$ cat src/rtl/ipf_lcu_feeder.sv
// Upstream feeder of the image processing filter: reads a 128x128 image and per-LCU
// parameters, and streams pixels in LCU-raster order through a small output FIFO.
module ipf_lcu_feeder #(
   parameter int IMG_W      = 128,
   parameter int FIFO_DEPTH = 2
) (
   input  logic        clk,
   input  logic        reset,
   input  logic        start,
   input  logic [1:0]  lcu_size,
   output logic        img_rd,
   output logic [13:0] img_addr,
   input  logic [7:0]  img_data,
   output logic        par_rd,
   output logic [5:0]  par_addr,
   input  logic [23:0] par_data,
   output logic        in_en,
   output logic [7:0]  din,
   output logic [1:0]  ipf_type,
   output logic [4:0]  ipf_band_pos,
   output logic        ipf_wo_class,
   output logic [15:0] ipf_offset,
   output logic [2:0]  lcu_x,
   output logic [2:0]  lcu_y,
   input  logic        busy,
   output logic        done
);

   localparam int CW = $clog2(FIFO_DEPTH + 1);
   localparam int PW = (FIFO_DEPTH > 1) ? $clog2(FIFO_DEPTH) : 1;

   typedef enum logic [1:0] {IDLE, RUN, DRAIN} state_t;

   typedef struct packed {
      logic [7:0]  pix;
      logic [23:0] par;
      logic [2:0]  x;
      logic [2:0]  y;
   } entry_t;

   state_t state, state_nx;
   logic [1:0]  sz;
   logic [5:0]  col, row, smax;
   logic [2:0]  lx, ly, nmax;
   logic [6:0]  ypix, xpix;
   logic        issue, pop, credit, last_pix;
   logic        rd_pend, par_pend;
   logic [2:0]  lx_d, ly_d;
   logic [23:0] par_reg;
   entry_t      mem [FIFO_DEPTH];
   logic [PW-1:0] wr_ptr, rd_ptr;
   logic [CW-1:0] count;

   always_comb begin
      smax = 6'd63;
      nmax = 3'(IMG_W / 64 - 1);
      ypix = {ly[0], row[5:0]};
      xpix = {lx[0], col[5:0]};
      par_addr = {4'd0, ly[0], lx[0]};
      case (sz)
         2'd0: begin
            smax = 6'd15;
            nmax = 3'(IMG_W / 16 - 1);
            ypix = {ly[2:0], row[3:0]};
            xpix = {lx[2:0], col[3:0]};
            par_addr = {ly[2:0], lx[2:0]};
         end
         2'd1: begin
            smax = 6'd31;
            nmax = 3'(IMG_W / 32 - 1);
            ypix = {ly[1:0], row[4:0]};
            xpix = {lx[1:0], col[4:0]};
            par_addr = {2'd0, ly[1:0], lx[1:0]};
         end
         default: ;
      endcase
   end

   // A read may only be issued if its data is guaranteed a FIFO slot when it returns.
   assign pop      = (count != '0) && !busy;
   assign credit   = (int'(count) + int'(rd_pend) - int'(pop)) < FIFO_DEPTH;
   assign issue    = (state == RUN) && credit;
   assign last_pix = (col == smax) && (row == smax) && (lx == nmax) && (ly == nmax);

   assign img_rd   = issue;
   assign img_addr = {ypix, xpix};
   assign par_rd   = issue && (col == 6'd0) && (row == 6'd0);

   always_comb begin
      state_nx = state;
      done     = 1'b0;
      case (state)
         IDLE:  if (start) state_nx = RUN;
         RUN:   if (issue && last_pix) state_nx = DRAIN;
         DRAIN: if ((count == '0) && !rd_pend) begin
                   done     = 1'b1;
                   state_nx = IDLE;
                end
         default: state_nx = IDLE;
      endcase
   end

   always_ff @(posedge clk or negedge reset) begin
      if (!reset) state <= IDLE;
      else        state <= state_nx;
   end

   // Pixel counters wrap col, then row, then lcu_x, then lcu_y.
   always_ff @(posedge clk or negedge reset) begin
      if (!reset) begin
         sz  <= 2'd0;
         col <= 6'd0;
         row <= 6'd0;
         lx  <= 3'd0;
         ly  <= 3'd0;
      end else if (state == IDLE && start) begin
         sz  <= (lcu_size == 2'd3) ? 2'd2 : lcu_size;
         col <= 6'd0;
         row <= 6'd0;
         lx  <= 3'd0;
         ly  <= 3'd0;
      end else if (issue) begin
         if (col != smax) col <= col + 6'd1;
         else begin
            col <= 6'd0;
            if (row != smax) row <= row + 6'd1;
            else begin
               row <= 6'd0;
               if (lx != nmax) lx <= lx + 3'd1;
               else begin
                  lx <= 3'd0;
                  ly <= (ly != nmax) ? ly + 3'd1 : 3'd0;
               end
            end
         end
      end
   end

   // Returned parameters are bypassed into the first pixel of the LCU as well as registered.
   always_ff @(posedge clk or negedge reset) begin
      if (!reset) begin
         rd_pend  <= 1'b0;
         par_pend <= 1'b0;
         lx_d     <= 3'd0;
         ly_d     <= 3'd0;
         par_reg  <= 24'd0;
         wr_ptr   <= '0;
         rd_ptr   <= '0;
         count    <= '0;
         for (int i = 0; i < FIFO_DEPTH; i++) mem[i] <= '0;
      end else begin
         rd_pend  <= issue;
         par_pend <= par_rd;
         if (issue) begin
            lx_d <= lx;
            ly_d <= ly;
         end
         if (par_pend) par_reg <= par_data;
         if (rd_pend) begin
            mem[wr_ptr] <= {img_data, par_pend ? par_data : par_reg, lx_d, ly_d};
            wr_ptr <= (wr_ptr == PW'(FIFO_DEPTH - 1)) ? '0 : wr_ptr + 1'b1;
         end
         if (pop) rd_ptr <= (rd_ptr == PW'(FIFO_DEPTH - 1)) ? '0 : rd_ptr + 1'b1;
         case ({rd_pend, pop})
            2'b10:   count <= count + 1'b1;
            2'b01:   count <= count - 1'b1;
            default: count <= count;
         endcase
      end
   end

   assign in_en = (count != '0);
   assign {din, ipf_type, ipf_band_pos, ipf_wo_class, ipf_offset, lcu_x, lcu_y} = mem[rd_ptr];

endmodule

$ cat config.mk
export PLATFORM = asap7
export DESIGN_NAME = ipf_lcu_feeder
export DESIGN_NICKNAME = d
export VERILOG_FILES = /design/src/rtl/ipf_lcu_feeder.sv
export SDC_FILE = /design/constraint.sdc
export NUM_CORES = 1
export LEC_CHECK = 0
export ABC_AREA = 1
export BUFFER_PORTS_ARGS = -buffer_cell BUFx2_ASAP7_75t_R
export CAP_MARGIN = 15
export CORE_MARGIN = 1.5
export CORE_UTILIZATION = 50
export CORNER = TC
export CTS_CLUSTER_DIAMETER = 30
export CTS_CLUSTER_SIZE = 24
export DETAILED_ROUTE_END_ITERATION = 8
export PLACE_DENSITY = 0.72
export REMOVE_ABC_BUFFERS = 1
export SYNTH_ARGS = -nofsm -noshare
export SYNTH_HDL_FRONTEND = slang
export SYNTH_SLANG_ARGS = --single-unit
$ cat constraint.sdc
# times in ps, capacitances in fF
create_clock -name clk -period 370 [get_ports clk]
set_clock_uncertainty 10 [all_clocks]
set_input_delay 37 -clock clk [delete_from_list [all_inputs] [get_ports clk]]
set_output_delay 37 -clock clk [all_outputs]
set_load 2 [all_outputs]
==> results of run 1 <==
[repair_timing]
item,in CTS,in global routing
setup endpoints to repair,5,1
gates resized for setup,0,1
hold buffers,82,0
endpoints found under the hold margin,103,0
setup buffers,3,3
[metrics by stage]
step	cell area [um2]	total power [mW]
2_1_floorplan	102	1.40
3_3_place_gp	114	1.60
3_5_place_dp	114	1.61
4_1_cts	125	2.07
5_1_grt	125	2.14
6_report	125	2.06
[metal layers]
metal	track usage [%]	up-vias	routed length, um
M2	18.4	3778	735
M5	2.02	0	52
M7	0	-	0
M1	-	2743	-
M4	2.30	60	156
M3	15.6	362	935
M6	0	0	0
[synthesized netlist by cell type, drive strengths merged]
cell       instances
XOR2              11
BUF               51
INV              102
AO21             165
OAI21             11
AOI221             1
OA21               2
OR2                1
AO31               1
AO22               1
OR3                3
AOI21              9
NOR2             163
AND2               9
OR4                1
AND5               1
AOI22              1
XNOR2              2
NAND2             25
TIEHI              1
OA211              1
AO221              4
NOR3               1
AOI211             1
AND3              18
DFFASRHQN        134
AND4               4
[final cells by class]
| cell class | count | area [um2] |
|---|---|---|
| clock buffers | 20 | 3.95 |
| clock inverters | 12 | 1.14 |
| fillers | 1068 | 68.9 |
| inverters | 102 | 4.55 |
| multi-input cells | 436 | 40.8 |
| flip-flops and latches | 134 | 50.8 |
| well taps | 102 | 2.97 |
| tie cells | 134 | 5.86 |
| repair buffers | 201 | 15.1 |
[cell usage in the layout (no fill, tap or decap), types with 2 or more instances in the layout]
cell and count:
AO221x1 4, XOR2x1 2, INVx4 5, BUFx3 17
BUFx2 180, AND3x1 18, XOR2x2 9, AND4x1 4
BUFx4 2, AO21x1 165, XNOR2x2 2, INVx1 100
AOI21x1 9, BUFx10 18, BUFx6f 3, OA21x2 2
DFFASRHQNx1 134, NOR2x1 162, OR3x1 3, INVx6 4
INVx5 2, NAND2x1 23, AND2x2 9, NAND2x2 2
OAI21x1 11, TIEHIx1 134, INVx3 2
[where the power goes]
group	switching, mW	total (mW)	internal, mW
Sequential	0.115	0.710	0.595
Combinational	0.495	0.928	0.433
Clock	0.187	0.424	0.237
[final timing paths]
kind | start | end | slack (ps) | cells after the start
worst max-delay path | count[1]$_DFFE_PN0P_ | par_rd | 17 | 6
max in group asynchronous | reset | mem[17]$_DFFE_PN0P_ | 285 | 4
worst max register to register | row[0]$_DFFE_PN0P_ | lx[0]$_DFFE_PN0P_ | 65 | 8
worst min register to register | par_reg[10]$_DFF_PN0_ | par_reg[10]$_DFF_PN0_ | 58 | 2
worst min-delay path | reset | mem[32]$_DFFE_PN0P_ | 7 | 4
min in group clk | busy | count[1]$_DFFE_PN0P_ | 11 | 4
[kinds of logic after synthesis]
group,share of synthesized area [%]
AO/OA/AOI/OAI,18.6
AND/OR/NAND/NOR,20.1
flip-flops,50.8
XOR/XNOR,2.11
buffers and inverters,8.47
other,0.0437
[worst max-delay path: cells and delay by family (launching register included)]
| family | cells | cell delay [ps] |
|---|---|---|
| flip-flops | 1 | 74 |
| buffers and inverters | 2 | 43 |
| AND/OR/NAND/NOR | 2 | 57 |
| AO/OA/AOI/OAI | 2 | 45 |
==> summary.txt, run 1 <==
Logic synthesis
  – Synth cell types: 35
  – Largest area contributor in the netlist: DFFASRHQNx1
  – Mapped Area: 100 um2
  – Cell count after synthesis: 724
  – Number of synthesized register bits: 134
  – Synth Area per Inst: 0.138 um2
  – Yosys warning count: 1
  – Sequential area share after synthesis: 50.8%
  – Area fraction of the dominant cell type after synthesis: 50.8%
  – Largest cells by area after synthesis: DFFASRHQNx1 51%, AO21x1 14%, NOR2x1 14%, INVx1 4.4%, BUFx2 3.3%

Routing
  – Post-route ant nets: 0
  – Drt drc: 0
  – Routed wire per std cell: 1.65 um
  – Detailed Route WL: 1880 um
  – Via count: 6943
  – DRT Pass-1 Iters: 3
  – Initial DRC Count: 179
  – Routed vias/inst: 6.09

Floorplan
  – Initial Util: 51.6%
  – Die area: 294 um2
  – Height of the chip: 17.1 um
  – Die width: 17.1 um
  – Core Area: 194 um2
  – # IOs: 100
  – Row count: 51

Placement
  – Pre-CTS setup slack: 63.6 ps
  – Buffers on Ports: 99
  – Placed Cells: 1021
  – Placer congestion estimate: 0.543
  – Post-DP HPWL: 1250 um

Timing
  – Fin crit share: 95.3%
  – Minimum clock period: 353 ps
  – Worst slew margin: 51.4%
  – Hold_ws: 6.76 ps
  – Fin. max-slew vios: 0
  – Fin Setup TNS: 0 ps
  – Fmax: 2830 MHz
  – Least-Margin Pin Slew: 155 ps
  – # setup viols final: 0
  – Setup ws final: 17.2 ps
  – RSZ-0062 raised after global routing: no
  – Final Hold Viols: 0

Run status
  – Status: completed

Clocking
  – H-tree depth: 4
  – Clk sinks: 134
  – Worst-Skew Late Latency: 83 ps
  – CTS clk-pin slew, worst paths: 16 ps
  – TritonCTS Buffers: 17
  – Root buf cell: BUFx4
  – CTS tree: built
  – Longest Clk Path Bufs: 2

Cells and area
  – N_diodes: 0
  – Nets: 1064
  – Final Non-Filler Cells: 1141
  – Area Growth Syn to Fin: 25.2%
  – Max reg flops: 76
  – Share of layout cells above drive strength 1: 25.3%
  – Final design utilization: 64.5%

Critical path
  – Crit path DAT: 306 ps
  – Crit path max-delay cell type: DFFASRHQNx1
  – CP required: 323 ps
  – CP Capture Type: output port
  – Crit start category: flip-flop
  – Slowest stage delay, CP: 74 ps
  – CP max FO: 5
  – Cell Chain, Critical Path: OAI21x1 > AOI21x1 > NAND2x2 > INVx2 > AND4x1 > BUFx2
  – Worst setup path category: flip-flop to output port

GRT
  – Total global routing overflow: 0
  – Total global-route track usage: 7.83%
  – Largest net degree at the start of global routing: 76
  – Number of global-route vias before repair: 6353
  – First-pass GRT wire length: 3090 um

Job
  – Total of max-cap violations: 0

Power and ir drop
  – Peak VDD IR: 4620 uV
  – PwrDens: 16500 nW/um2
  – Lkg Pwr: 85.7 nW

Worst hold path
  – Hold/Removal Path Class: input pin to async pin
(Power assumes the default switching activity.)
==> inputs of run 2 (changes only) <==
--- a/config.mk
+++ b/config.mk
@@ -8,6 +8,7 @@
 export ABC_AREA = 1
 export BUFFER_PORTS_ARGS = -buffer_cell BUFx2_ASAP7_75t_R
 export CAP_MARGIN = 15
+export CORE_ASPECT_RATIO = 0.5
 export CORE_MARGIN = 1.5
 export CORE_UTILIZATION = 50
 export CORNER = TC
==> run 2 against run 1 <==
Net effect:
- flip-flop and latch count unchanged
- critical endpoint unchanged
- core utilization decreased by 0.25 points
- global-route usage increased by 0.059 points
- non-clock buffer count unchanged
- maximum frequency decreased by 0.89%
- hold slack got worse by 0.30 ps
- setup slack got worse by 3.2 ps
- cell area decreased by 0.33%
- clock-buffer cell count increased by 8
- combinational power about the same
- die area increased by 1.8%
- register-to-register slack got worse by 11 ps
==> summary.txt, run 2 (synthesis gave the netlist of run 1 again) <==
Run status
  – Status: completed

Floorplan
  – Die area: 299 um2 (+1.8%)
  – Initial Util: 51.5% (about the same)
  – Die width: 23.0 um (+34%)
  – Core Area: 194 um2 (about the same)
  – Row count: 36 (-29%)
  – Height of the chip: 13.0 um (-24%)
  – # IOs: 100 (unchanged)

GRT
  – Largest net degree at the start of global routing: 75 (-1.3%)
  – Number of global-route vias before repair: 6695 (+5.4%)
  – GR Util M4: 2.57% (+0.27 points)
  – Total global-route track usage: 7.89% (+0.059 points)
  – Total global routing overflow: 0 (unchanged)
  – GR Layer Usage M3: 16.8% (+1.2 points)
  – GRT M2 Usage: 17.0% (-1.4 points)
  – Most used routing layer: M2
  – First-pass GRT wire length: 3120 um (+0.74%)

Power and ir drop
  – PwrDens: 16600 nW/um2 (+1.1%)
  – Lkg Pwr: 86.7 nW (+1.1%)
  – Pwr Total: 2.08 mW (+0.72%)
  – Peak VDD IR: 6360 uV (+38%)

Clocking
  – Longest Clk Path Bufs: 2 (unchanged)
  – H-tree depth: 4 (unchanged)
  – CTS tree: built
  – Worst-Skew Late Latency: 84 ps (about the same)
  – Clk sinks: 134 (unchanged)
  – CTS clk-pin slew, worst paths: 15 ps (about the same)
  – TritonCTS Buffers: 17 (unchanged)
  – Root buf cell: BUFx4

Timing
  – Fmax: 2810 MHz (-0.89%)
  – Final Hold Viols: 0 (unchanged)
  – Fin crit share: 96.2% (+0.85 points)
  – Fin. max-slew vios: 0 (unchanged)
  – Least-Margin Pin Slew: 235 ps (+79.4 ps)
  – Minimum clock period: 356 ps (+3.16 ps)
  – # setup viols final: 0 (unchanged)
  – Setup ws final: 14.1 ps (-3.16 ps)
  – Worst slew margin: 26.6% (-25 points)

Critical path
  – Worst setup path category: flip-flop to output port
  – Crit start category: flip-flop
  – CP Capture Type: output port
  – R2R setup slack: 54 ps (-11 ps)
  – Crit path DAT: 309 ps (+3 ps)
  – CP required: 323 ps (about the same)
  – CP max FO: 5 (unchanged)

Routing
  – Post-route ant nets: 0 (unchanged)
  – Via count: 6964 (+0.30%)
  – Initial DRC Count: 206 (+15%)
  – Routed vias/inst: 6.27 (+3.0%)
  – DRT Pass-1 Iters: 4 (+1)
  – Drt drc: 0 (unchanged)
  – Detailed Route WL: 1870 um (-0.37%)
  – Routed wire per std cell: 1.68 um (+2.3%)

Placement
  – Placed Cells: 991 (-2.9%)
  – Post-DP HPWL: 1250 um (-0.27%)
  – Placer congestion estimate: 0.550 (+1.4%)
  – Pre-CTS setup slack: 55.0 ps (-8.59 ps)
  – Buffers on Ports: 99 (unchanged)

Cells and area
  – Max reg flops: 76 (unchanged)
  – Share of layout cells above drive strength 1: 25.3% (unchanged)
  – Area occupied by multi-input gates: 40.8 um2 (unchanged)
  – Most frequent cells in the layout: 186 x BUFx2, 165 x AO21x1, 162 x NOR2x1
  – Most common cell after layout, fill and taps aside: BUFx2
  – Final Non-Filler Cells: 1111 (-2.6%)
  – Fill cells: 1047 (-2.0%)
  – Nets: 1064 (unchanged)
  – Final design utilization: 64.3% (-0.25 points)
  – Area Growth Syn to Fin: 24.7%
  – Register area: 50.8 um2 (unchanged)
  – N_diodes: 0 (unchanged)

Job
  – Total of max-cap violations: 0 (unchanged)

Worst hold path
  – Hold/Removal Path Class: input pin to flip-flop
[run 2: changes by cell type in the layout (fill, tap and decap cells not counted), moves of 3 or more]
cell    previous run  this run
INVx6              4         1
BUFx3             17        13
BUFx2            180       186
BUFx10            18        23
INVx4              5         2
[run 2: worst max-delay path: stages, from the launching register on]
cell and delay [ps]:
DFFASRHQNx1 72, AOI21x1 20, AOI21x1 29, NAND2x2 23
INVx2 19, AND4x1 35, BUFx2 24
[run 2: power breakdown]
part | internal, mW | total, mW | switching [mW]
logic | 0.434 | 0.925 | 0.491
clock network | 0.272 | 0.439 | 0.167
registers | 0.595 | 0.713 | 0.118
total | 1.30 | 2.08 | 0.776
[run 2: repair_timing]
action / in CTS / in global routing
hold endpoints to repair: 137 / 3
gates resized for setup: 0 / 1
setup endpoints to repair: 5 / 1
hold buffers: 81 / 2
setup buffers: 4 / 1
[run 2: layer usage]
metal  vias to the layer above  routed length [um]
M6                           0                   0
M2                        3806                 707
M1                        2743                   -
M5                           0                  66
M4                          92                 141
M3                         323                 956
M7                           -                   0
[run 2: through the flow]
stage / cell area [um2] / TNS [ps] / hold slack (ps)
6_report: 125 / 0 / 6.46
5_1_grt: 125 / -2.25 / 4.58
4_1_cts: 125 / 0 / 0.401
3_5_place_dp: 113 / 0 / 52.3
3_3_place_gp: 113 / 0 / 52.7
2_1_floorplan: 102 / -5788 / 5.84
[run 2: path summary, 6_finish.rpt]
kind / startpoint / endpoint / depth (start not counted)
max in group asynchronous: reset / par_reg[2]$_DFF_PN0_ / 5
worst max register to register: state[0]$_DFFE_PN0P_ / ly[1]$_DFFE_PN0P_ / 6
min in group asynchronous: reset / mem[21]$_DFFE_PN0P_ / 5
worst max-delay path: rd_pend$_DFF_PN0_ / par_rd / 6
worst min-delay path: busy / rd_ptr$_DFFE_PN0P_ / 4
worst min register to register: par_reg[5]$_DFF_PN0_ / par_reg[5]$_DFF_PN0_ / 2
[run 2: layout make-up]
class | count | share of cell area, %
clock inverter | 4 | 0.280
inverter | 102 | 3.64
tap | 72 | 1.68
clock buffer | 28 | 3.95
multi-input combinational | 436 | 32.7
tie | 134 | 4.70
timing repair buffer | 201 | 12.4
sequential | 134 | 40.7
==> inputs of run 3 (changes only) <==
--- a/config.mk
+++ b/config.mk
@@ -12,6 +12,7 @@
 export CORE_MARGIN = 1.5
 export CORE_UTILIZATION = 50
 export CORNER = TC
+export CTS_BUF_LIST = BUFx4_ASAP7_75t_R
 export CTS_CLUSTER_DIAMETER = 30
 export CTS_CLUSTER_SIZE = 24
 export DETAILED_ROUTE_END_ITERATION = 8
==> run 3 against run 2 <==
Net effect:
- via count shrank 0.72%
- combinational power decreased by 2%
- sequential power is essentially flat
- global-route usage is 0.062 points lower
- setup slack better by 0.18 ps
- clock-buffer cell count down 6
- hold slack got worse by 3.8 ps
- largest cell class unchanged
==> summary.txt, run 3 (synthesis gave the netlist of run 1 again) <==
Clocking
  – Clk sinks: 134 (unchanged)
  – Worst-Skew Late Latency: 74 ps (-10 ps)
  – Root buf cell: BUFx4
  – CTS tree: built
  – Longest Clk Path Bufs: 2 (unchanged)
  – TritonCTS Buffers: 17 (unchanged)
  – H-tree depth: 4 (unchanged)
  – CTS clk-pin slew, worst paths: 24 ps (+9 ps)

Power and ir drop
  – Pwr Total: 1.88 mW (-9.3%)
  – PwrDens: 15500 nW/um2 (-6.6%)
  – Lkg Pwr: 81.3 nW (-6.2%)
  – Peak VDD IR: 5990 uV (-5.9%)

Cells and area
  – Fill cells: 1065 (+1.7%)
  – Most frequent cells in the layout: 165 x AO21x1, 165 x BUFx2, 162 x NOR2x1
  – Area Growth Syn to Fin: 21.2%
  – Share of layout cells above drive strength 1: 24.1% (-1.2 points)
  – Max reg flops: 76 (unchanged)
  – Final Non-Filler Cells: 1095 (-1.4%)
  – N_diodes: 0 (unchanged)
  – Post-route cell area: 121 um2 (-2.8%)
  – Nets: 1048 (-1.5%)
  – Final design utilization: 62.5% (-1.8 points)

Critical path
  – Worst setup path category: flip-flop to output port
  – Crit start category: flip-flop
  – R2R setup slack: 52 ps (about the same)
  – RR Endpoint: ly[1]$_DFFE_PN0P_
  – Reg2reg path depth: 6 (unchanged)
  – Crit path from: sz[1]$_DFFE_PN0P_
  – CP Capture Type: output port
  – Crit path capture: img_addr[12]
  – CP required: 323 ps (about the same)
  – CP max FO: 10 (+5)
  – Reg-to-reg startpoint: state[0]$_DFFE_PN0P_
  – Crit path DAT: 309 ps (about the same)

Timing
  – Fmax: 2810 MHz (about the same)
  – Fin Setup TNS: 0 ps (unchanged)
  – Fin crit share: 96.2% (about the same)
  – Minimum clock period: 356 ps (-0.181 ps)
  – # setup viols final: 0 (unchanged)
  – Final Hold Viols: 0 (unchanged)
  – Worst slew margin: 29.8% (+3.2 points)
  – Fin. max-slew vios: 0 (unchanged)
  – Least-Margin Pin Slew: 225 ps (-10.2 ps)
  – Setup ws final: 14.2 ps (+0.181 ps)
  – Hold_ws: 2.70 ps (-3.76 ps)
  – RSZ-0062 raised after global routing: no

Routing
  – Routed wire per std cell: 1.70 um (+0.65%)
  – DRT Pass-1 Iters: 4 (unchanged)
  – Via count: 6914 (-0.72%)
  – Routed vias/inst: 6.31 (+0.73%)
  – Drt drc: 0 (unchanged)
  – Detailed Route WL: 1860 um (-0.80%)
  – Post-route ant nets: 0 (unchanged)
  – Initial DRC Count: 153 (-26%)

Worst hold path
  – Hold/Removal Path Class: input pin to flip-flop

Floorplan
  – Row count: 36 (unchanged)
  – Die width: 23.0 um (unchanged)
  – Core Area: 194 um2 (unchanged)
  – Die area: 299 um2 (unchanged)
  – Height of the chip: 13.0 um (unchanged)
  – Initial Util: 51.5% (unchanged)
  – # IOs: 100 (unchanged)

Placement
  – Post-place instance area: 113 um2 (unchanged)
  – Placer congestion estimate: 0.550 (unchanged)
  – Pre-CTS setup slack: 55.0 ps (unchanged)
  – Post-DP HPWL: 1250 um (unchanged)
  – Buffers on Ports: 99 (unchanged)
  – Placed Cells: 991 (unchanged)

Run status
  – Status: completed

GRT
  – Largest net degree at the start of global routing: 75 (unchanged)
  – Total global-route track usage: 7.83% (-0.062 points)
  – Number of global-route vias before repair: 6578 (-1.7%)
  – First-pass GRT wire length: 3090 um (-0.93%)
  – Total global routing overflow: 0 (unchanged)

Job
  – Total of max-cap violations: 0 (unchanged)
[run 3: cell count changes in the layout (fill, tap and decap cells not counted), sizes merged]
cell / before / now
BUF: 229 / 207
INV: 106 / 112
[run 3: where the power goes]
group | switching [mW] | total [mW] | internal, mW | leakage (nW)
Clock | 0.153 | 0.267 | 0.114 | 3.34
Combinational | 0.486 | 0.907 | 0.421 | 54.9
Sequential | 0.118 | 0.710 | 0.592 | 23.0
[run 3: metal layers]
layer	global-route usage, %	vias up	wire length [um]	part of all wire (%)
M7	0	-	0	0
M6	0	0	0	0
M5	2.25	0	69	3.7
M4	2.27	95	134	7.2
M3	16.7	320	948	51
M2	17.0	3788	704	38
M1	-	2711	-	-
[run 3: worst min-delay path by stage]
stage	startpoint	end	slack, ps	depth (start not counted)
CTS	par_data[2]	par_reg[2]$_DFF_PN0_	0.07	5
finish	par_data[2]	par_reg[2]$_DFF_PN0_	3	5
global placement	lcu_size[0]	sz[0]$_DFFE_PN0P_	53	2
detailed placement	lcu_size[0]	sz[0]$_DFFE_PN0P_	52	2
global route	par_data[12]	par_reg[12]$_DFF_PN0_	0.4	5
floorplan	reset	col[0]$_DFFE_PN0P_	6	0
[run 3: cell type report]
| class | count | area, um2 | area share (%) |
|---|---|---|---|
| Tie cell | 134 | 5.86 | 4.83 |
| Clock buffer | 22 | 2.25 | 1.85 |
| Sequential cell | 134 | 50.8 | 41.9 |
| Multi-Input combinational cell | 436 | 40.8 | 33.6 |
| Clock inverter | 10 | 0.700 | 0.577 |
| Tap cell | 72 | 2.10 | 1.73 |
| Timing Repair Buffer | 185 | 14.3 | 11.8 |
| Inverter | 102 | 4.55 | 3.75 |
[run 3: timing repair]
item	CTS	global route
gates resized for setup	0	1
hold endpoints to repair	90	5
hold buffers	62	5
setup buffers	2	3
endpoints found under the setup margin	1	5
[run 3: worst max-delay path, stage by stage (launching register included)]
cell and delay, ps:
DFFASRHQNx1 77, BUFx3 30, NAND2x2 14, BUFx3 34, NOR2x1 19, AO221x1 35
BUFx2 23
